The PDK used here is IHP SG13G2 with a modified .lib file: the timing, capacitance and power values were changed, while the .lef, .gds and wire RC files are unchanged. All results below are for the modified .lib, and differ from what the original PDK gives.

<file path="config.mk">
export PLATFORM = ihp-sg13g2
export DESIGN_NAME = i2c_cmd_sequencer
export DESIGN_NICKNAME = d
export VERILOG_FILES = /design/src/rtl/i2c_cmd_sequencer.sv
export SDC_FILE = /design/constraint.sdc
export NUM_CORES = 1
export LEC_CHECK = 0
export ABC_AREA = 1
export BUFFER_PORTS_ARGS = -buffer_cell sg13g2_buf_2
export CAP_MARGIN = 20
export CORE_MARGIN = 30
export CORE_UTILIZATION = 40
export DETAILED_ROUTE_END_ITERATION = 10
export GPL_TIMING_DRIVEN = 0
export LIB_FILES = /design/modified/sg13g2_stdcell_typ_1p20V_25C.lib
export PLACE_DENSITY_LB_ADDON = 0.25
export SETUP_SLACK_MARGIN = 0.3
export SLEW_MARGIN = 20
export SYNTH_ARGS = -nofsm -noshare
export SYNTH_HDL_FRONTEND = slang
export SYNTH_SLANG_ARGS = --single-unit
</file>
<file path="constraint.sdc">
create_clock -name clk -period 1.2 [get_ports clk]
set_input_delay 0.24 -clock clk [delete_from_list [all_inputs] [get_ports clk]]
set_output_delay 0.24 -clock clk [all_outputs]
set_load 0.005 [all_outputs]
</file>
<file path="src/rtl/i2c_cmd_sequencer.sv">
// Command front-end for the I2C master: queues requests in a small FIFO,
// issues them one at a time, retries on NACK, guards against a hung master
// and hands back a held response.
module i2c_cmd_sequencer #(
    parameter int DEPTH    = 4,
    parameter int RETRIES  = 2,
    parameter int START_TO = 15,
    parameter int DONE_TO  = 255
) (
    input  logic                     clk,
    input  logic                     rst,
    input  logic                     cmd_valid,
    output logic                     cmd_ready,
    input  logic [6:0]               cmd_addr,
    input  logic [4:0]               cmd_mem,
    input  logic                     cmd_rw,
    input  logic [7:0]               cmd_data,
    output logic                     rsp_valid,
    input  logic                     rsp_ready,
    output logic [7:0]               rsp_data,
    output logic                     rsp_nack,
    output logic                     rsp_timeout,
    output logic [1:0]               rsp_tries,
    output logic                     m_en,
    output logic [6:0]               m_addr,
    output logic [4:0]               m_mem_addr,
    output logic                     m_rw,
    output logic [7:0]               m_data_wr,
    input  logic [7:0]               m_data_rd,
    input  logic                     m_ack_err,
    input  logic                     m_busy,
    output logic [$clog2(DEPTH):0]   fifo_level,
    output logic                     idle
);
    localparam int AW   = $clog2(DEPTH);
    localparam int LW   = AW + 1;
    localparam int TMAX = (START_TO > DONE_TO) ? START_TO : DONE_TO;
    localparam int TW   = $clog2(TMAX + 1);
    localparam int EW   = 21;

    typedef enum logic [2:0] {
        S_IDLE      = 3'd0,
        S_ISSUE     = 3'd1,
        S_WAIT_BUSY = 3'd2,
        S_WAIT_DONE = 3'd3,
        S_CHECK     = 3'd4,
        S_GAP       = 3'd5,
        S_RESP      = 3'd6
    } state_t;

    state_t          r_state;
    state_t          w_next;
    logic [EW-1:0]   r_mem [DEPTH];
    logic [AW-1:0]   r_wptr;
    logic [AW-1:0]   r_rptr;
    logic [LW-1:0]   r_level;
    logic [TW-1:0]   r_timer;
    logic [1:0]      r_tries;
    logic            r_to;
    logic            r_m_en;
    logic [6:0]      r_m_addr;
    logic [4:0]      r_m_mem;
    logic            r_m_rw;
    logic [7:0]      r_m_data;
    logic            r_rsp_valid;
    logic [7:0]      r_rsp_data;
    logic            r_rsp_nack;
    logic            r_rsp_timeout;
    logic [1:0]      r_rsp_tries;

    logic            w_cmd_ready;
    logic            w_empty;
    logic            w_push;
    logic            w_pop;
    logic            w_tmr_clr;
    logic            w_tmr_inc;
    logic            w_try_inc;
    logic            w_set_to;

    assign w_cmd_ready = (r_level != LW'(DEPTH));
    assign w_empty     = (r_level == '0);
    assign w_push      = cmd_valid && w_cmd_ready;

    // FSM state register.
    always_ff @(posedge clk or negedge rst) begin
        if (!rst) begin
            r_state <= S_IDLE;
        end else begin
            r_state <= w_next;
        end
    end

    // Next-state decode plus the one-cycle control strobes for the datapath.
    // A new attempt is only launched while the master reports idle, which also
    // covers the case where a previous transaction timed out on a hung master.
    always_comb begin
        w_next    = r_state;
        w_pop     = 1'b0;
        w_tmr_clr = 1'b0;
        w_tmr_inc = 1'b0;
        w_try_inc = 1'b0;
        w_set_to  = 1'b0;
        case (r_state)
            S_IDLE: begin
                if (!w_empty && !r_rsp_valid && !m_busy) begin
                    w_next = S_ISSUE;
                    w_pop  = 1'b1;
                end else begin
                    w_next = S_IDLE;
                end
            end
            S_ISSUE: begin
                w_next    = S_WAIT_BUSY;
                w_tmr_clr = 1'b1;
            end
            S_WAIT_BUSY: begin
                if (m_busy) begin
                    w_next    = S_WAIT_DONE;
                    w_tmr_clr = 1'b1;
                end else if (r_timer == TW'(START_TO - 1)) begin
                    w_next   = S_RESP;
                    w_set_to = 1'b1;
                end else begin
                    w_tmr_inc = 1'b1;
                end
            end
            S_WAIT_DONE: begin
                if (!m_busy) begin
                    w_next = S_CHECK;
                end else if (r_timer == TW'(DONE_TO - 1)) begin
                    w_next   = S_RESP;
                    w_set_to = 1'b1;
                end else begin
                    w_tmr_inc = 1'b1;
                end
            end
            S_CHECK: begin
                if (m_ack_err && (r_tries < 2'(RETRIES))) begin
                    w_next    = S_GAP;
                    w_try_inc = 1'b1;
                end else begin
                    w_next = S_RESP;
                end
            end
            S_GAP: begin
                if (!m_busy) begin
                    w_next = S_ISSUE;
                end else begin
                    w_next = S_GAP;
                end
            end
            S_RESP: begin
                w_next = S_IDLE;
            end
            default: begin
                w_next = S_IDLE;
            end
        endcase
    end

    // FIFO storage; contents need no reset because the level gates every read.
    always_ff @(posedge clk) begin
        if (w_push) begin
            r_mem[r_wptr] <= {cmd_addr, cmd_mem, cmd_rw, cmd_data};
        end
    end

    // FIFO pointers and occupancy; pointers wrap naturally at DEPTH.
    always_ff @(posedge clk or negedge rst) begin
        if (!rst) begin
            r_wptr  <= '0;
            r_rptr  <= '0;
            r_level <= '0;
        end else begin
            if (w_push) begin
                r_wptr <= r_wptr + AW'(1);
            end
            if (w_pop) begin
                r_rptr <= r_rptr + AW'(1);
            end
            case ({w_push, w_pop})
                2'b10:   r_level <= r_level + LW'(1);
                2'b01:   r_level <= r_level - LW'(1);
                default: r_level <= r_level;
            endcase
        end
    end

    // Attempt bookkeeping: watchdog timer, retry count and timeout flag.
    always_ff @(posedge clk or negedge rst) begin
        if (!rst) begin
            r_timer <= '0;
            r_tries <= 2'd0;
            r_to    <= 1'b0;
        end else begin
            if (w_tmr_clr) begin
                r_timer <= '0;
            end else if (w_tmr_inc) begin
                r_timer <= r_timer + TW'(1);
            end
            if (w_pop) begin
                r_tries <= 2'd0;
                r_to    <= 1'b0;
            end else begin
                if (w_try_inc) begin
                    r_tries <= r_tries + 2'd1;
                end
                if (w_set_to) begin
                    r_to <= 1'b1;
                end
            end
        end
    end

    // Master-side request: fields latch on pop and persist; enable is a 1-cycle strobe.
    always_ff @(posedge clk or negedge rst) begin
        if (!rst) begin
            r_m_en   <= 1'b0;
            r_m_addr <= 7'd0;
            r_m_mem  <= 5'd0;
            r_m_rw   <= 1'b0;
            r_m_data <= 8'd0;
        end else begin
            r_m_en <= (w_next == S_ISSUE);
            if (w_pop) begin
                {r_m_addr, r_m_mem, r_m_rw, r_m_data} <= r_mem[r_rptr];
            end
        end
    end

    // Response holding register; loaded in RESP, released on rsp_ready.
    always_ff @(posedge clk or negedge rst) begin
        if (!rst) begin
            r_rsp_valid   <= 1'b0;
            r_rsp_data    <= 8'd0;
            r_rsp_nack    <= 1'b0;
            r_rsp_timeout <= 1'b0;
            r_rsp_tries   <= 2'd0;
        end else if (r_state == S_RESP) begin
            r_rsp_valid   <= 1'b1;
            r_rsp_timeout <= r_to;
            r_rsp_nack    <= !r_to && m_ack_err;
            r_rsp_tries   <= r_tries;
            r_rsp_data    <= (!r_to && !m_ack_err && !r_m_rw) ? m_data_rd : 8'h00;
        end else if (r_rsp_valid && rsp_ready) begin
            r_rsp_valid <= 1'b0;
        end
    end

    assign cmd_ready   = w_cmd_ready;
    assign fifo_level  = r_level;
    assign idle        = w_empty && (r_state == S_IDLE) && !r_rsp_valid;
    assign m_en        = r_m_en;
    assign m_addr      = r_m_addr;
    assign m_mem_addr  = r_m_mem;
    assign m_rw        = r_m_rw;
    assign m_data_wr   = r_m_data;
    assign rsp_valid   = r_rsp_valid;
    assign rsp_data    = r_rsp_data;
    assign rsp_nack    = r_rsp_nack;
    assign rsp_timeout = r_rsp_timeout;
    assign rsp_tries   = r_rsp_tries;
endmodule

</file>
<file path="ihp-sg13g2_excerpts/config.mk">
# Some lines of ihp-sg13g2/config.mk
# A value set with ?= is a default, which the design's own settings replace.
export DONT_USE_CELLS += \
sg13g2_lgcp_1 \
sg13g2_sighold \
sg13g2_slgcp_1 \
sg13g2_dfrbp_2
export IO_PLACER_V ?= Metal2
export IO_PLACER_H ?= Metal3
export MIN_ROUTING_LAYER    ?= Metal2
export MAX_ROUTING_LAYER    ?= Metal5
</file>
<file path="ihp-sg13g2_excerpts/tech.lef">
# Some lines of ihp-sg13g2/lef/sg13g2_tech.lef
LAYER Metal2
  TYPE ROUTING ;
  DIRECTION VERTICAL ;
  PITCH 0.48 ;
  WIDTH 0.20 ;
END Metal2
LAYER Metal3
  TYPE ROUTING ;
  DIRECTION HORIZONTAL ;
  PITCH 0.42 ;
  WIDTH 0.20 ;
END Metal3
LAYER Metal4
  TYPE ROUTING ;
  DIRECTION VERTICAL ;
  PITCH 0.48 ;
  WIDTH 0.20 ;
END Metal4
LAYER Metal5
  TYPE ROUTING ;
  DIRECTION HORIZONTAL ;
  PITCH 0.42 ;
  WIDTH 0.20 ;
END Metal5
# Some lines of ihp-sg13g2/lef/sg13g2_stdcell.lef
SITE CoreSite
  CLASS CORE ;
  SIZE 0.48 BY 3.78 ;
END CoreSite
</file>
<file path="ihp-sg13g2_excerpts/setRC.tcl">
# Some lines of ihp-sg13g2/setRC.tcl
# Resistance in kohm and capacitance in pF, per um of wire. Final timing uses extracted values instead.
set_layer_rc -layer Metal2 -resistance 2.53519E-03 -capacitance 1.69121E-04
set_layer_rc -layer Metal3 -resistance 1.54329E-03 -capacitance 1.82832E-04
set_layer_rc -layer Metal4 -resistance 6.31424E-04 -capacitance 1.66454E-04
set_layer_rc -layer Metal5 -resistance 6.84051E-04 -capacitance 8.57431E-05
set_wire_rc -signal -resistance 2.07259E-03 -capacitance 1.73072E-04
set_wire_rc -clock -resistance 2.48603E-03 -capacitance 1.44812E-04
</file>
<file path="ihp-sg13g2_excerpts/modified/cells.lib">
/* modified .lib: these are not the original PDK's values */
/* An excerpt, not the whole library; the values are the modified ones that the flow read. It holds,
   for a selection of cell families, the type with the most total area after synthesis of run 1.
   Some cells of the worst setup path after layout of run 1 are included. Some of that path's arcs
   have their delay table, with only the index points near the path's slews and loads. Further
   tables are examples, with their first few index points only. Everything else is left out. */
/* /design/modified/sg13g2_stdcell_typ_1p20V_25C.lib (modified) */
library (sg13g2_stdcell_typ_1p20V_25C) {
  delay_model : table_lookup;
  capacitive_load_unit (1,pf);
  leakage_power_unit : "1pW";
  time_unit : "1ns";
  voltage_unit : "1V";
  input_threshold_pct_fall : 50;
  input_threshold_pct_rise : 50;
  nom_voltage : 1.2;
  output_threshold_pct_fall : 50;
  output_threshold_pct_rise : 50;
  slew_lower_threshold_pct_fall : 20;
  slew_lower_threshold_pct_rise : 20;
  slew_upper_threshold_pct_fall : 80;
  slew_upper_threshold_pct_rise : 80;
  power_lut_template (POWER_7x7ds1) {
    variable_1 : input_transition_time;
    variable_2 : total_output_net_capacitance;
  }
  lu_table_template (TIMING_DELAY_7x7ds1) {
    variable_1 : input_net_transition;
    variable_2 : total_output_net_capacitance;
  }
  power_lut_template (passive_POWER_7x1ds1) {
    variable_1 : input_transition_time;
  }
  cell (sg13g2_a21oi_1) {
    area : 9.072;
    cell_leakage_power : 105.319;
    pin (Y) {
      direction : "output";
      function : "!((A1*A2)+B1)";
      max_capacitance : 0.3;
      timing () {
        related_pin : "A2";
        timing_sense : negative_unate;
        timing_type : combinational;
        cell_fall (TIMING_DELAY_7x7ds1) {
          index_1 ("0.0186, 0.0966");
          index_2 ("0.001, 0.0234");
          values ( \
            "0.0279849, 0.0884755", \
            "0.0464161, 0.112373" \
          );
        }
      }
    }
    pin (A1) {
      direction : "input";
      capacitance : 0.00418935;
      rise_capacitance : 0.00415043;
      fall_capacitance : 0.00422827;
    }
    pin (A2) {
      direction : "input";
      capacitance : 0.00423879;
      rise_capacitance : 0.00430319;
      fall_capacitance : 0.00417439;
    }
    pin (B1) {
      direction : "input";
      capacitance : 0.00400082;
      rise_capacitance : 0.00409883;
      fall_capacitance : 0.00390283;
    }
  }
  cell (sg13g2_buf_8) {
    area : 23.5872;
    cell_leakage_power : 1122.16;
    pin (X) {
      direction : "output";
      function : "A";
      max_capacitance : 2.4;
      timing () {
        related_pin : "A";
        timing_sense : positive_unate;
        timing_type : combinational;
        cell_rise (TIMING_DELAY_7x7ds1) {
          index_1 ("0.0186, 0.0966");
          index_2 ("0.001, 0.1872");
          values ( \
            "0.0284939, 0.0656426", \
            "0.047776, 0.0855245" \
          );
        }
      }
    }
    pin (A) {
      direction : "input";
      capacitance : 0.00907973;
      rise_capacitance : 0.00923138;
      fall_capacitance : 0.00892808;
    }
  }
  cell (sg13g2_dfrbpq_1) {
    area : 48.9888;
    cell_leakage_power : 796.405;
    pin (Q) {
      direction : "output";
      function : "IQ";
      max_capacitance : 0.3;
    }
    pin (CLK) {
      direction : "input";
      capacitance : 0.00387755;
      rise_capacitance : 0.00415709;
      fall_capacitance : 0.00355142;
      internal_power () {
        rise_power (passive_POWER_7x1ds1) {
          index_1 ("0.0186, 0.0966, 0.174");
          values ( \
            "0.0086165, 0.00831519, 0.00833578" \
          );
        }
      }
    }
    pin (D) {
      direction : "input";
      capacitance : 0.00198747;
      rise_capacitance : 0.00197334;
      fall_capacitance : 0.00200161;
    }
    pin (RESET_B) {
      direction : "input";
      capacitance : 0.00712132;
      rise_capacitance : 0.00713523;
      fall_capacitance : 0.00710973;
    }
    ff (IQ,IQN) {
      clear : "RESET_B'";
      clocked_on : "CLK";
      next_state : "D";
    }
  }
  cell (sg13g2_dfrbpq_2) {
    area : 50.8032;
    pin (Q) {
      direction : "output";
      function : "IQ";
      max_capacitance : 0.6;
      timing () {
        related_pin : "CLK";
        timing_sense : non_unate;
        timing_type : rising_edge;
        cell_rise (TIMING_DELAY_7x7ds1) {
          index_1 ("0.0186, 0.0966");
          index_2 ("0.001, 0.0468, 0.078");
          values ( \
            "0.135658, 0.193788, 0.229071", \
            "0.166073, 0.224196, 0.259452" \
          );
        }
      }
    }
    pin (CLK) {
      direction : "input";
      capacitance : 0.00389068;
      rise_capacitance : 0.0041707;
      fall_capacitance : 0.00356399;
    }
    pin (D) {
      direction : "input";
      capacitance : 0.00199259;
      rise_capacitance : 0.00197866;
      fall_capacitance : 0.00200654;
    }
    pin (RESET_B) {
      direction : "input";
      capacitance : 0.00718301;
      rise_capacitance : 0.00719751;
      fall_capacitance : 0.00717093;
    }
    ff (IQ,IQN) {
      clear : "RESET_B'";
      clocked_on : "CLK";
      next_state : "D";
    }
  }
  cell (sg13g2_inv_1) {
    area : 5.4432;
    cell_leakage_power : 81.9042;
    pin (Y) {
      direction : "output";
      function : "!(A)";
      max_capacitance : 0.3;
    }
    pin (A) {
      direction : "input";
      capacitance : 0.00263805;
      rise_capacitance : 0.00268566;
      fall_capacitance : 0.00259045;
    }
  }
  cell (sg13g2_inv_4) {
    area : 10.8864;
    pin (Y) {
      direction : "output";
      function : "!(A)";
      max_capacitance : 1.2;
      timing () {
        related_pin : "A";
        timing_sense : negative_unate;
        timing_type : combinational;
        cell_rise (TIMING_DELAY_7x7ds1) {
          index_1 ("0.0186, 0.0966, 0.174");
          index_2 ("0.001, 0.0936, 0.156");
          values ( \
            "0.0106944, 0.0540221, 0.0818022", \
            "0.0198822, 0.0811674, 0.110022", \
            "0.0243014, 0.102618, 0.134941" \
          );
        }
      }
    }
    pin (A) {
      direction : "input";
      capacitance : 0.0103234;
      rise_capacitance : 0.0105085;
      fall_capacitance : 0.0101382;
    }
  }
  cell (sg13g2_mux2_1) {
    area : 18.144;
    cell_leakage_power : 251.266;
    pin (X) {
      direction : "output";
      function : "(!S*A0)+(S*A1)";
      max_capacitance : 0.3;
      timing () {
        related_pin : "A0";
        timing_sense : positive_unate;
        timing_type : combinational;
        cell_rise (TIMING_DELAY_7x7ds1) {
          index_1 ("0.0186, 0.0966, 0.174");
          index_2 ("0.001, 0.0234");
          values ( \
            "0.0754296, 0.142855", \
            "0.109336, 0.177079", \
            "0.13241, 0.201005" \
          );
        }
      }
    }
    pin (A0) {
      direction : "input";
      capacitance : 0.00278055;
      rise_capacitance : 0.00282301;
      fall_capacitance : 0.00273808;
    }
    pin (A1) {
      direction : "input";
      capacitance : 0.00288461;
      rise_capacitance : 0.0029269;
      fall_capacitance : 0.00284232;
    }
    pin (S) {
      direction : "input";
      capacitance : 0.00505031;
      rise_capacitance : 0.00509659;
      fall_capacitance : 0.00500403;
    }
  }
  cell (sg13g2_nand2_1) {
    area : 7.2576;
    cell_leakage_power : 102.369;
    pin (Y) {
      direction : "output";
      function : "!(A*B)";
      max_capacitance : 0.3;
      internal_power () {
        related_pin : "B";
        rise_power (POWER_7x7ds1) {
          index_1 ("0.0186, 0.0966");
          index_2 ("0.001, 0.0234, 0.039");
          values ( \
            "0.00193733, 0.00208386, 0.00205935", \
            "0.00178582, 0.00194866, 0.00195382" \
          );
        }
      }
    }
    pin (A) {
      direction : "input";
      capacitance : 0.00282821;
      rise_capacitance : 0.00286909;
      fall_capacitance : 0.00278734;
    }
    pin (B) {
      direction : "input";
      capacitance : 0.00291856;
      rise_capacitance : 0.00303411;
      fall_capacitance : 0.002803;
    }
  }
  cell (sg13g2_nand2_2) {
    area : 10.8864;
    pin (Y) {
      direction : "output";
      function : "!(A*B)";
      max_capacitance : 0.6;
      timing () {
        related_pin : "B";
        timing_sense : negative_unate;
        timing_type : combinational;
        cell_fall (TIMING_DELAY_7x7ds1) {
          index_1 ("0.0186, 0.0966");
          index_2 ("0.001, 0.0468, 0.078");
          values ( \
            "0.026161, 0.103884, 0.155748", \
            "0.0447373, 0.132719, 0.185142" \
          );
        }
      }
    }
    pin (A) {
      direction : "input";
      capacitance : 0.00547979;
      rise_capacitance : 0.00557054;
      fall_capacitance : 0.00538905;
    }
    pin (B) {
      direction : "input";
      capacitance : 0.00559887;
      rise_capacitance : 0.00583326;
      fall_capacitance : 0.00536447;
    }
  }
  cell (sg13g2_nor2_1) {
    area : 7.2576;
    cell_leakage_power : 147.604;
    pin (Y) {
      direction : "output";
      function : "!(A+B)";
      max_capacitance : 0.3;
    }
    pin (A) {
      direction : "input";
      capacitance : 0.00352719;
      rise_capacitance : 0.00349413;
      fall_capacitance : 0.00356025;
    }
    pin (B) {
      direction : "input";
      capacitance : 0.00338611;
      rise_capacitance : 0.00347161;
      fall_capacitance : 0.00330059;
    }
  }
  cell (sg13g2_nor2_2) {
    area : 10.8864;
    pin (Y) {
      direction : "output";
      function : "!(A+B)";
      max_capacitance : 0.3;
      timing () {
        related_pin : "A";
        timing_sense : negative_unate;
        timing_type : combinational;
        cell_fall (TIMING_DELAY_7x7ds1) {
          index_1 ("0.0186, 0.0966, 0.174");
          index_2 ("0.001, 0.0234, 0.039");
          values ( \
            "0.015842, 0.0340473, 0.0458218", \
            "0.0327562, 0.0616172, 0.0761723", \
            "0.0422696, 0.080258, 0.0985456" \
          );
        }
      }
    }
    pin (A) {
      direction : "input";
      capacitance : 0.00673185;
      rise_capacitance : 0.00667882;
      fall_capacitance : 0.00678489;
    }
    pin (B) {
      direction : "input";
      capacitance : 0.00650101;
      rise_capacitance : 0.0066713;
      fall_capacitance : 0.00633071;
    }
  }
  cell (sg13g2_o21ai_1) {
    area : 9.072;
    cell_leakage_power : 111.443;
    pin (Y) {
      direction : "output";
      function : "!((A1+A2)*B1)";
      max_capacitance : 0.3;
      timing () {
        related_pin : "A1";
        timing_sense : negative_unate;
        timing_type : combinational;
        cell_rise (TIMING_DELAY_7x7ds1) {
          index_1 ("0.0186, 0.0966");
          index_2 ("0.001, 0.0234, 0.039");
          values ( \
            "0.0441154, 0.147594, 0.218449", \
            "0.0629299, 0.168981, 0.240024" \
          );
        }
      }
      internal_power () {
        related_pin : "B1";
        rise_power (POWER_7x7ds1) {
          index_1 ("0.0186, 0.0966, 0.174");
          index_2 ("0.001, 0.0234");
          values ( \
            "0.00101842, 0.00132726", \
            "0.000926194, 0.00118532", \
            "0.00101536, 0.00109833" \
          );
        }
      }
    }
    pin (A1) {
      direction : "input";
      capacitance : 0.00350641;
      rise_capacitance : 0.00360275;
      fall_capacitance : 0.00341008;
    }
    pin (A2) {
      direction : "input";
      capacitance : 0.00347422;
      rise_capacitance : 0.00366864;
      fall_capacitance : 0.00327981;
    }
    pin (B1) {
      direction : "input";
      capacitance : 0.00333802;
      rise_capacitance : 0.0034316;
      fall_capacitance : 0.00324443;
    }
  }
  cell (sg13g2_or2_1) {
    area : 9.072;
    cell_leakage_power : 101.108;
    pin (X) {
      direction : "output";
      function : "(A+B)";
      max_capacitance : 0.3;
      timing () {
        related_pin : "A";
        timing_sense : positive_unate;
        timing_type : combinational;
        cell_rise (TIMING_DELAY_7x7ds1) {
          index_1 ("0.0186, 0.0966, 0.174");
          index_2 ("0.001, 0.0234");
          values ( \
            "0.0450934, 0.0978728", \
            "0.0748243, 0.128022", \
            "0.0939976, 0.147891" \
          );
        }
      }
    }
    pin (A) {
      direction : "input";
      capacitance : 0.00246875;
      rise_capacitance : 0.0024593;
      fall_capacitance : 0.00247819;
    }
    pin (B) {
      direction : "input";
      capacitance : 0.00229712;
      rise_capacitance : 0.00234896;
      fall_capacitance : 0.00224527;
    }
  }
  cell (sg13g2_tiehi) {
    area : 7.2576;
    cell_leakage_power : 83.0345;
    pin (L_HI) {
      direction : "output";
      function : "1";
    }
  }
  cell (sg13g2_xnor2_1) {
    area : 14.5152;
    cell_leakage_power : 274.621;
    pin (Y) {
      direction : "output";
      function : "!(A^B)";
      max_capacitance : 0.3;
      timing () {
        related_pin : "A";
        timing_sense : non_unate;
        timing_type : combinational;
        cell_rise (TIMING_DELAY_7x7ds1) {
          index_1 ("0.0186, 0.0966, 0.174");
          index_2 ("0.001, 0.0234, 0.039");
          values ( \
            "0.0348135, 0.119306, 0.176862", \
            "0.0524402, 0.139893, 0.197683", \
            "0.0633902, 0.157675, 0.215964" \
          );
        }
      }
    }
    pin (A) {
      direction : "input";
      capacitance : 0.00624019;
      rise_capacitance : 0.00627703;
      fall_capacitance : 0.00620335;
    }
    pin (B) {
      direction : "input";
      capacitance : 0.00564802;
      rise_capacitance : 0.00567167;
      fall_capacitance : 0.00562438;
    }
  }
}
</file>
The following results are with the modified .lib, not the original.
---- The excerpt's cells in the synthesized netlist of run 1 ----
cells by type
  cell type         count  area of all instances (um^2)
  dfrbpq_1          140    6858.4
  o21ai_1           147    1333.6
  nand2_1           82     595.1
  inv_1             74     402.8
  mux2_1            20     362.9
  nor2_1            48     348.4
  a21oi_1           34     308.4
  nand2_2           24     261.3
  nor2_2            24     261.3
  buf_8             11     259.5
  xnor2_1           9      130.6
  inv_4             1      10.9
  or2_1             1      9.1
  tiehi             1      7.3
  other types (12)  80     887.2
  total             696    12036.7

---- Worst setup path after layout of run 1, arc by arc ----
Loads are pin plus wire capacitance. Wire resistance can move a delay away from a plain table lookup.
start of the path
  path kind ............................... register -> register
  clock arrival at the launching flip-flop .. 0.1781 ns
arc by arc
  cell type  pins      transitions   wire delay to the input (ns)  slew at the input (ns)  fanout  output load (pF)  cell delay (ns)
  dfrbpq_2   CLK -> Q  rise -> rise  0.0000                        0.0118                  4       0.0233            0.1611
  nor2_2     A -> Y    rise -> fall  0.0004                        0.0478                  4       0.0216            0.0425
  nand2_2    A -> Y    fall -> rise  0.0002                        0.0325                  2       0.0111            0.0306
  nand2_2    B -> Y    rise -> fall  0.0001                        0.0331                  4       0.0346            0.0877
  inv_4      A -> Y    fall -> rise  0.0006                        0.0870                  4       0.0261            0.0346
  nand2_2    A -> Y    rise -> fall  0.0002                        0.0282                  2       0.0215            0.0594
  nor2_2     A -> Y    fall -> rise  0.0007                        0.0582                  1       0.0109            0.0552
  buf_8      A -> X    rise -> rise  0.0001                        0.0431                  4       0.0400            0.0421
  buf_1      A -> X    rise -> rise  0.0003                        0.0169                  3       0.0284            0.0652
  buf_8      A -> X    rise -> rise  0.0005                        0.0620                  3       0.0355            0.0460
  buf_4      A -> X    rise -> rise  0.0001                        0.0162                  8       0.1013            0.0757
  a21oi_1    A2 -> Y   rise -> fall  0.0008                        0.0573                  1       0.0042            0.0461
at the end point
  arrival ................................. 0.9282 ns
  required time ........................... 1.2804 ns
  path slack .............................. 0.3522 ns

The following results are with the modified .lib, not the original.
==> results.txt, run 1 <==
result of the run -> complete, but fails checks
violated checks -> fanout limit
insertion delay to the later sink of the worst-skew pair -> 0.18 ns
setup tns final -> 0 ns
deepest level of the CTS H-tree -> 5
total track usage -> 6.364%
WL Metal3 -> 12,200 um
kind of critical path -> reg2reg
net switching power -> 5964 uW
slew of the pin with the lowest slew margin -> 0.1861 ns
ratio of cells with drive above 1 in the final layout -> 26.82%
global-route wire length before repair -> 39,070 um
number of warnings printed during yosys synthesis -> 1
CTS tree -> built
number of CTS-inserted buffers -> 49
Final setup viols -> 0
reported leakage power -> 1.414 uW
total internal power -> 12,150 uW
pin count of the biggest net entering global routing -> 17
number of sinks on the clock net -> 140
initial cell density of the core -> 40.95%
iteration count of the initial detailed-routing pass -> 4
post-synthesis sequential area ratio -> 56.98%
Diodes inserted -> 0
Comb power frac -> 28.6%
relative contribution of sequential cells to total power -> 44.0%
antenna violations before repair -> 0
CP Data Arrival Time -> 0.93 ns
final setup skew -> 0.005223 ns
Slew Limit Headroom -> 92.58%
max-slew violations -> 0
top cells by area, synth -> sg13g2_dfrbpq_1 57%, sg13g2_o21ai_1 11%, sg13g2_nand2_1 4.9%
register bit total from synthesis -> 140
wire length on Metal2 -> 12,840 um
DP Worst Slack -> 0.1833 ns
number of standard-cell rows in the floorplan -> 45
Hold Crit Start -> rsp_ready
mean number of vias per cell -> 5.490
chip width -> 233.5 um
cell chosen for the clock root -> sg13g2_buf_8
Unique masters post-synth -> 26
launching point of the worst reg2reg path -> fifo_level[0]
Max Fanout on Critical Path -> 8
post-route ant nets -> 0
number of global-route vias before repair -> 5,639
Mapped Area -> 12,040 sq um
Synth top area share -> 56.98%
most area-hungry cell type in the Yosys netlist -> sg13g2_dfrbpq_1
die extent in y -> 233.5 um
type of the worst min-delay path -> in2reg
max-fanout violation count -> 1
wire length per cell after detailed routing -> 26.62 um
number of endpoints with negative hold slack in the final report -> 0
Core Footprint -> 29,390 sq um
Switching Fraction -> 32.92%
Setup crit start kind -> flip-flop
count of nets after finishing -> 987
count of inserted tapcells -> 0
worst reg2reg setup slack -> 0.35 ns
cell count after synthesis -> 696
Fmax achieved -> 1.180 GHz
via count -> 5,281
highest routed metal layer -> Metal4
overall overflow remaining after global route -> 0
violation count after the first detailed-route iteration -> 157
r2r worst-path depth -> 11
Avg Cell Area, Syn -> 17.29 sq um
number of input and output port buffers inserted -> 73
Hold Path Sink -> rsp_valid
sum of Metal4 wire segment lengths after detailed routing -> 566 um
worst hold path cell count -> 2
Final WS setup -> 0.3522 ns
maximum VDD drop -> 64,120 uV
Reg2Reg Capture Point -> r_mem[0][1]
Hold-fix buffers, CTS -> 0
share of the clock period used by the worst path after layout -> 70.65%
RSZ-0062 raised after global routing -> yes
final wirelength -> 25,610 um
HPWL after detailed placement -> 19,270 um
critical path required time -> 1.28 ns
IO Count -> 75
maximum root-to-sink buffer count -> 3
final weighted congestion in routability-driven placement -> 0.5293
area overhead of the layout relative to synthesis -> 28.25%
number of maximum-capacitance constraint violations -> 0
kind of end point of the critical path -> flip-flop
portion of total power attributed to the clock network -> 27.4%
die footprint -> 54,510 sq um
Power Dens Cells -> 1174 nW/um^2
shortest period the worst path allows -> 0.8478 ns
remaining design rule violation count -> 0
clock input transition at the sequential cells of the worst setup and hold paths -> 0.01 ns
## sequential cells by signal (all words and copies together), names as in the netlist, 3 cells and up
register    count
r_state         3
m_mem_addr      5
r_timer         8
m_addr          7
r_mem          84
m_data_wr       8
fifo_level      3
rsp_data        8
## worst max path at each step
stage	startpoint	end	slack, ns	depth (start not counted)
final	fifo_level[0]	r_mem[0][1]	0.35	11
after global routing	fifo_level[0]	r_mem[2][15]	0.28	12
after CTS	fifo_level[0]	r_mem[2][15]	0.30	11
after detailed placement	m_busy	m_data_wr[2]	0.18	7
after global placement	rst	m_data_wr[4]	0.28	1
after floorplan	m_busy	m_addr[6]	0.42	6
## per-layer routing
metal | up-vias | global-route usage [%]
Metal1 | 2831 | -
Metal2 | 2381 | 14.52
Metal3 | 69 | 11.13
Metal4 | 0 | 0.1437
Metal5 | - | 0
## power groups by stage
stage                     sequential [uW]  combinational, uW  clock, uW
after floorplan                      7850               3320          0
after global placement               7930               4860          0
after detailed placement             7980               5080          0
after CTS                            7970               5220       5010
after global routing                 8130               5860       5240
final                                7970               5180       4970
## layout make-up
type,instances,area [sq um]
buffer,40,553.4
clock buffer,61,1678
fill,1646,13960
inverter,78,435.5
multi-input combinational,437,4193
sequential,140,6862
tie,84,609.6
timing repair buffer,122,1105
## cell usage after synthesis (all sizes together)
cell type,n
o21ai,147
dfrbpq,140
nand2,106
inv,78
nor2,72
a21oi,53
buf,40
mux2,20
nand3,10
nor3,9
xnor2,9
nor2b,4
nand2b,3
nand3b,3
or2,1
tiehi,1
## cells in the final DEF, fill, tap and decap left out
master / Yosys / routed
sg13g2_nor2_2: 24 / 25
sg13g2_nor2_1: 48 / 47
sg13g2_nand2_2: 24 / 24
sg13g2_nor3_2: 2 / 3
sg13g2_nor2b_1: 2 / 2
sg13g2_dfrbpq_2: 0 / 2
sg13g2_nand3_1: 10 / 10
sg13g2_or2_1: 1 / 1
sg13g2_inv_4: 1 / 1
sg13g2_inv_2: 3 / 3
sg13g2_nand3b_1: 3 / 3
sg13g2_a21oi_2: 19 / 19
sg13g2_nand2_1: 82 / 82
sg13g2_nor3_1: 7 / 6
sg13g2_buf_2: 6 / 92
sg13g2_xnor2_1: 9 / 9
sg13g2_mux2_1: 20 / 20
sg13g2_tiehi: 1 / 84
sg13g2_buf_4: 10 / 24
sg13g2_a21oi_1: 34 / 34
sg13g2_nand2b_1: 3 / 3
sg13g2_buf_8: 11 / 47
sg13g2_buf_1: 13 / 44
sg13g2_buf_16: 0 / 16
sg13g2_inv_1: 74 / 74
sg13g2_o21ai_1: 147 / 147
sg13g2_nor2b_2: 2 / 2
sg13g2_dfrbpq_1: 140 / 138
## through the flow
stage / hold WS, ns / instance area [sq um] / cells / util (%) / power [uW]
2_1_floorplan: 0.2004 / 12640 / 779 / - / 11170
3_3_place_gp: 0.2088 / 13300 / 852 / 45.25 / 12790
3_5_place_dp: 0.2140 / 13600 / 893 / 46.27 / 13070
4_1_cts: 0.1301 / 15380 / 959 / 52.33 / 18200
5_1_grt: 0.1324 / 15440 / 962 / 52.52 / 19230
6_report: 0.1469 / 15440 / 962 / 52.52 / 18120
## cells by family (layout without fill, tap and decap cells)
logic type,count (synthesis),count (layout),synth area share [%]
other cells,1,84,0.06030
compound gates,200,200,15.93
buf+inv,118,301,8.215
xor+xnor,9,9,1.085
mux,20,20,3.015
flops,140,140,56.98
simple gates,208,208,14.71
## critical path: stages (launching register included)
cell	delay (ns)
sg13g2_dfrbpq_2	0.16
sg13g2_nor2_2	0.04
sg13g2_nand2_2	0.03
sg13g2_nand2_2	0.09
sg13g2_inv_4	0.03
sg13g2_nand2_2	0.06
sg13g2_nor2_2	0.06
sg13g2_buf_8	0.04
sg13g2_buf_1	0.07
sg13g2_buf_8	0.05
sg13g2_buf_4	0.08
sg13g2_a21oi_1	0.05
## what timing repair did
action                     CTS  global route
setup endpoints to repair   67            86
setup buffers                5             3
gates cloned                 0             0
pin swaps                    2             2
resized for setup            7            13
(Power assumes the default switching activity.)
==> run 2: changes to the inputs <==
- clock period: 1.2 -> 0.8 ns (I/O delays scaled with it)
The following results are with the modified .lib, not the original.
==> results.txt, run 2 (same netlist as run 1, synthesis figures left out) <==
insertion delay to the later sink of the worst-skew pair -> 0.18 ns
initial cell density of the core -> 40.95%
total track usage -> 7.215%
max-slew violations -> 0
ratio of cells with drive above 1 in the final layout -> 39.58%
chip width -> 233.5 um
Hold-fix buffers, CTS -> 0
mean number of vias per cell -> 5.473
number of sinks on the clock net -> 140
number of endpoints with negative hold slack in the final report -> 0
CTS tree -> built
multi-input logic area -> 4467 sq um
wire length on Metal2 -> 16,690 um
Switching Fraction -> 33.70%
total internal power -> 21,120 uW
Most Frequent Cell on Critical Path -> sg13g2_nand2_2
most frequent cells in the layout -> 147 x sg13g2_o21ai_1, 120 x sg13g2_dfrbpq_1, 113 x sg13g2_buf_2, 96 x sg13g2_buf_1, 84 x sg13g2_tiehi
Post-Route Utilization -> 64.52%
CP Data Arrival Time -> 0.85 ns
Reg area -> 6895 sq um
post-route non-filler standard cell count -> 1,099
placed cell count -> 894
cell with the largest stage delay on the worst path -> sg13g2_dfrbpq_2
result of the run -> complete, but fails checks
final setup skew -> 0.003832 ns
share of the clock period used by the worst path after layout -> 97.56%
final wirelength -> 30,920 um
RSZ-0062 raised after global routing -> yes
Max Fanout on Critical Path -> 8
slew of the pin with the lowest slew margin -> 0.2048 ns
total design power -> 31,860 uW
overall overflow remaining after global route -> 0
critical path required time -> 0.86 ns
largest register by flop count -> r_mem
reported leakage power -> 1.266 uW
type of the worst min-delay path -> in2reg
Diodes inserted -> 0
filler instances -> 1,326
antenna violations before repair -> 0
die extent in y -> 233.5 um
placed instance area -> 13,730 sq um
Core Footprint -> 29,390 sq um
iteration count of the initial detailed-routing pass -> 4
Slew Limit Headroom -> 91.83%
maximum root-to-sink buffer count -> 3
most common cell after layout, fill and taps aside -> sg13g2_o21ai_1
number of input and output port buffers inserted -> 73
wire length per cell after detailed routing -> 28.14 um
max-fanout violation count -> 1
count of inserted tapcells -> 0
pin count of the biggest net entering global routing -> 17
net switching power -> 10,740 uW
kind of end point of the critical path -> flip-flop
kind of critical path -> reg2reg
area overhead of the layout relative to synthesis -> 57.55%
Finished Cell Area -> 18,960 sq um
number of standard-cell rows in the floorplan -> 45
relative contribution of sequential cells to total power -> 38.0%
Comb power frac -> 38.3%
Power Dens Cells -> 1680 nW/um^2
termination of the worst setup path -> r_mem[1][17]
delay contributed by the slowest stage of the critical path -> 0.15 ns
IO Count -> 75
post-route ant nets -> 0
worst path cell trace -> nor2_2, nand2_2, nand2_2, nor2_2, buf_2, nand2_2, buf_8, buf_16, buf_16, o21ai_1
global-route wire length before repair -> 44,300 um
beginning of the critical path -> fifo_level[1]
via count -> 6,015
worst reg2reg setup slack -> 0.02 ns
shortest period the worst path allows -> 0.7804 ns
number of CTS-inserted buffers -> 49
HPWL after detailed placement -> 19,390 um
portion of total power attributed to the clock network -> 23.6%
cell chosen for the clock root -> sg13g2_buf_8
deepest level of the CTS H-tree -> 5
launching point of the worst reg2reg path -> fifo_level[1]
violation count after the first detailed-route iteration -> 284
WL Metal3 -> 12,950 um
violated checks -> fanout limit
Reg2Reg Capture Point -> r_mem[1][17]
die footprint -> 54,510 sq um
r2r worst-path depth -> 10
Fmax achieved -> 1.281 GHz
number of global-route vias before repair -> 6,088
clock input transition at the sequential cells of the worst setup and hold paths -> 0.01 ns
number of maximum-capacitance constraint violations -> 0
Setup crit start kind -> flip-flop
count of nets after finishing -> 1,123
sum of Metal4 wire segment lengths after detailed routing -> 1272 um
final weighted congestion in routability-driven placement -> 0.5340
remaining design rule violation count -> 0
number of flip-flops in the largest register -> 84
Final setup viols -> 0
maximum VDD drop -> 35,950 uV
worst hold path cell count -> 2
run 2: cell types whose count changed in the layout (fill, tap and decap cells not counted), sizes merged:
| cell | change |
|---|---|
| buf | +137 |
run 2: repair_timing:
| action | CTS | global route |
|---|---|---|
| pin swaps | 37 | 29 |
| cloned | 0 | 0 |
| setup buffers | 100 | 43 |
| gates resized for setup | 224 | 73 |
| endpoints found under the setup margin | 207 | 187 |
run 2: layer usage:
layer	GRT usage, %	part of all wire, %	up-vias
Metal3	11.38	42	171
Metal1	-	-	3108
Metal2	17.78	54	2736
Metal5	0	0	-
Metal4	0.4232	4.1	0
run 2: worst min path at each step:
stage / startpoint / to / slack (ns)
finish: rsp_ready / rsp_valid / 0.08
global route: rsp_ready / rsp_valid / 0.01
CTS: rsp_ready / rsp_valid / 0.06
detailed placement: r_wptr[0] / r_wptr[0] / 0.21
global placement: r_wptr[0] / r_wptr[0] / 0.21
floorplan: r_wptr[0] / r_wptr[0] / 0.20
run 2: cell type report:
cell class	count	area share, %
tie	84	3.215
multi-input combinational	437	23.56
clock buffer	62	8.888
inverter	78	2.421
timing repair buffer	258	19.66
sequential	140	36.36
buffer	40	5.903
run 2: worst max-delay path, delay by kind of cell (launching register included):
family          cells  cell delay, ns
simple gates        5            0.25
buf+inv             4            0.18
flops               1            0.15
compound gates      1            0.08
run 2: power groups by stage:
stage | registers [uW] | logic (uW) | clock network [uW]
5_1_grt | 12300 | 13300 | 7940
6_report | 12100 | 12200 | 7520
3_3_place_gp | 12000 | 7450 | 0
2_1_floorplan | 11800 | 5100 | 0
4_1_cts | 12000 | 10900 | 7520
3_5_place_dp | 12000 | 7800 | 0
run 2: metrics by stage:
stage | hold slack (ns) | setup TNS [ns] | worst slack (ns)
2_1_floorplan | 0.2004 | 0 | 0.1201
3_3_place_gp | 0.2075 | -1.038 | -0.05673
3_5_place_dp | 0.2118 | -9.045 | -0.1358
4_1_cts | 0.05935 | 0 | 0.07259
5_1_grt | 0.01159 | -0.8277 | -0.05731
6_report | 0.07508 | 0 | 0.01956
==> run 3: changes to the inputs <==
- PLACE_DENSITY_LB_ADDON: 0.25 -> 0.3
The following results are with the modified .lib, not the original.
==> results.txt, run 3 (same netlist as run 1, synthesis figures left out) <==
remaining design rule violation count -> 0
type of the worst min-delay path -> in2reg
total track usage -> 7.277%
Reg area -> 6902 sq um
global-route wire length before repair -> 44,640 um
deepest level of the CTS H-tree -> 5
insertion delay to the later sink of the worst-skew pair -> 0.18 ns
share of the clock period used by the worst path after layout -> 100.5%
max-slew violations -> 0
slew of the pin with the lowest slew margin -> 0.1939 ns
wire length per cell after detailed routing -> 29.02 um
RSZ-0062 raised after global routing -> yes
mean number of vias per cell -> 5.625
number of endpoints with negative hold slack in the final report -> 0
number of CTS-inserted buffers -> 49
post-route non-filler standard cell count -> 1,112
critical path required time -> 0.88 ns
reported leakage power -> 1.273 uW
cell chosen for the clock root -> sg13g2_buf_8
Hold-fix buffers, CTS -> 0
largest register by flop count -> r_mem
number of maximum-capacitance constraint violations -> 0
delay contributed by the slowest stage of the critical path -> 0.15 ns
final weighted congestion in routability-driven placement -> 0.5249
worst path cell trace -> nor2_2, nand2b_1, buf_1, buf_1, buf_2, buf_2, buf_1, buf_2, nand2_2, nor2_2, o21ai_1, nand2_1
maximum root-to-sink buffer count -> 3
die footprint -> 54,510 sq um
IO Count -> 75
pin count of the biggest net entering global routing -> 17
HPWL after detailed placement -> 19,550 um
count of inserted tapcells -> 0
number of global-route vias before repair -> 6,131
launching point of the worst reg2reg path -> fifo_level[0]
number of standard-cell rows in the floorplan -> 45
area overhead of the layout relative to synthesis -> 54.39%
Finished Cell Area -> 18,580 sq um
kind of critical path -> reg2reg
die extent in y -> 233.5 um
filler instances -> 1,362
violation count after the first detailed-route iteration -> 410
Post-Route Utilization -> 63.22%
count of nets after finishing -> 1,135
final setup skew -> 0.009170 ns
kind of end point of the critical path -> flip-flop
CP Data Arrival Time -> 0.88 ns
Setup crit start kind -> flip-flop
placed cell count -> 893
via count -> 6,255
initial cell density of the core -> 40.95%
final hold slack -> 0.08605 ns
ratio of cells with drive above 1 in the final layout -> 39.39%
CTS tree -> built
setup tns final -> -0.004185 ns
violated checks -> fanout limit, setup timing
most common cell after layout, fill and taps aside -> sg13g2_o21ai_1
Final WS setup -> -0.004185 ns
number of input and output port buffers inserted -> 73
multi-input logic area -> 4496 sq um
iteration count of the initial detailed-routing pass -> 5
beginning of the critical path -> fifo_level[0]
number of flip-flops in the largest register -> 84
Hold Crit Start -> cmd_data[1]
Final setup viols -> 1
Core Footprint -> 29,390 sq um
most frequent cells in the layout -> 147 x sg13g2_o21ai_1, 117 x sg13g2_buf_1, 116 x sg13g2_dfrbpq_1, 115 x sg13g2_buf_2, 84 x sg13g2_tiehi
chip width -> 233.5 um
overall overflow remaining after global route -> 0
Slew Limit Headroom -> 92.27%
result of the run -> complete, but fails checks
maximum VDD drop -> 22,790 uV
cell with the largest stage delay on the worst path -> sg13g2_dfrbpq_2
Fmax achieved -> 1.244 GHz
clock input transition at the sequential cells of the worst setup and hold paths -> 0.02 ns
placed instance area -> 13,730 sq um
shortest period the worst path allows -> 0.8042 ns
Power Dens Cells -> 1694 nW/um^2
number of sinks on the clock net -> 140
Diodes inserted -> 0
post-route ant nets -> 0
CP bufs+invs -> 6
final wirelength -> 32,270 um
Max Fanout on Critical Path -> 3
max-fanout violation count -> 1
antenna violations before repair -> 0
CP delay by family, top -> simple AND/OR/NAND/NOR gates
[run 3: cell types whose count changed in the layout (fill, tap and decap cells not counted), sizes merged]
cell / previous run / this run
buf: 360 / 373
[run 3: metal layers]
metal / GRT usage (%) / routed length [um]
Metal4: 0.1916 / 1510
Metal3: 11.42 / 13350
Metal5: 0 / 62
Metal2: 18.24 / 17350
[run 3: per-stage QoR]
step | worst slack (ns) | total power [uW]
finish | -0.004185 | 31480
global route | -0.02956 | 32990
detailed placement | -0.1666 | 19820
floorplan | 0.1201 | 16920
global placement | -0.04168 | 19320
CTS | 0.07731 | 30000
[run 3: path summary, 6_finish.rpt]
path,slack [ns],to,cells past startpoint
worst min-delay path,0.09,r_mem[2][1],3
max in group asynchronous,0.34,rsp_tries[1],4
worst max-delay path,-0.004,fifo_level[1],12
worst min register to register,0.22,r_wptr[0],1
worst max register to register,-0.004,fifo_level[1],12
min in group asynchronous,0.21,m_addr[1],2
[run 3: area by class of cell]
class	count	share of cell area [%]
inverters	78	2.451
flip-flops and latches	140	37.14
plain buffers	40	5.282
multi-input cells	437	24.19
repair buffers	270	18.54
tie cells	84	3.281
clock buffers	63	9.110
[run 3: timing repair]
item / CTS / global route
gates resized for setup: 189 / 76
setup buffers: 108 / 48
setup endpoints to repair: 212 / 180
endpoints found under the hold margin: 0 / 0
pin swaps: 43 / 40
[run 3: power by group]
group          internal [uW]  switching, uW
Clock                   4540           3030
Combinational           5180           6600
Sequential             11000           1160
[run 3: worst register-to-register path, stage by stage, from the launching register on]
cell and delay (ns):
sg13g2_dfrbpq_2 0.15, sg13g2_nor2_2 0.06, sg13g2_nand2b_1 0.09, sg13g2_buf_1 0.05
sg13g2_buf_1 0.03, sg13g2_buf_2 0.04, sg13g2_buf_2 0.04, sg13g2_buf_1 0.03
sg13g2_buf_2 0.04, sg13g2_nand2_2 0.04, sg13g2_nor2_2 0.02, sg13g2_o21ai_1 0.08
sg13g2_nand2_1 0.06
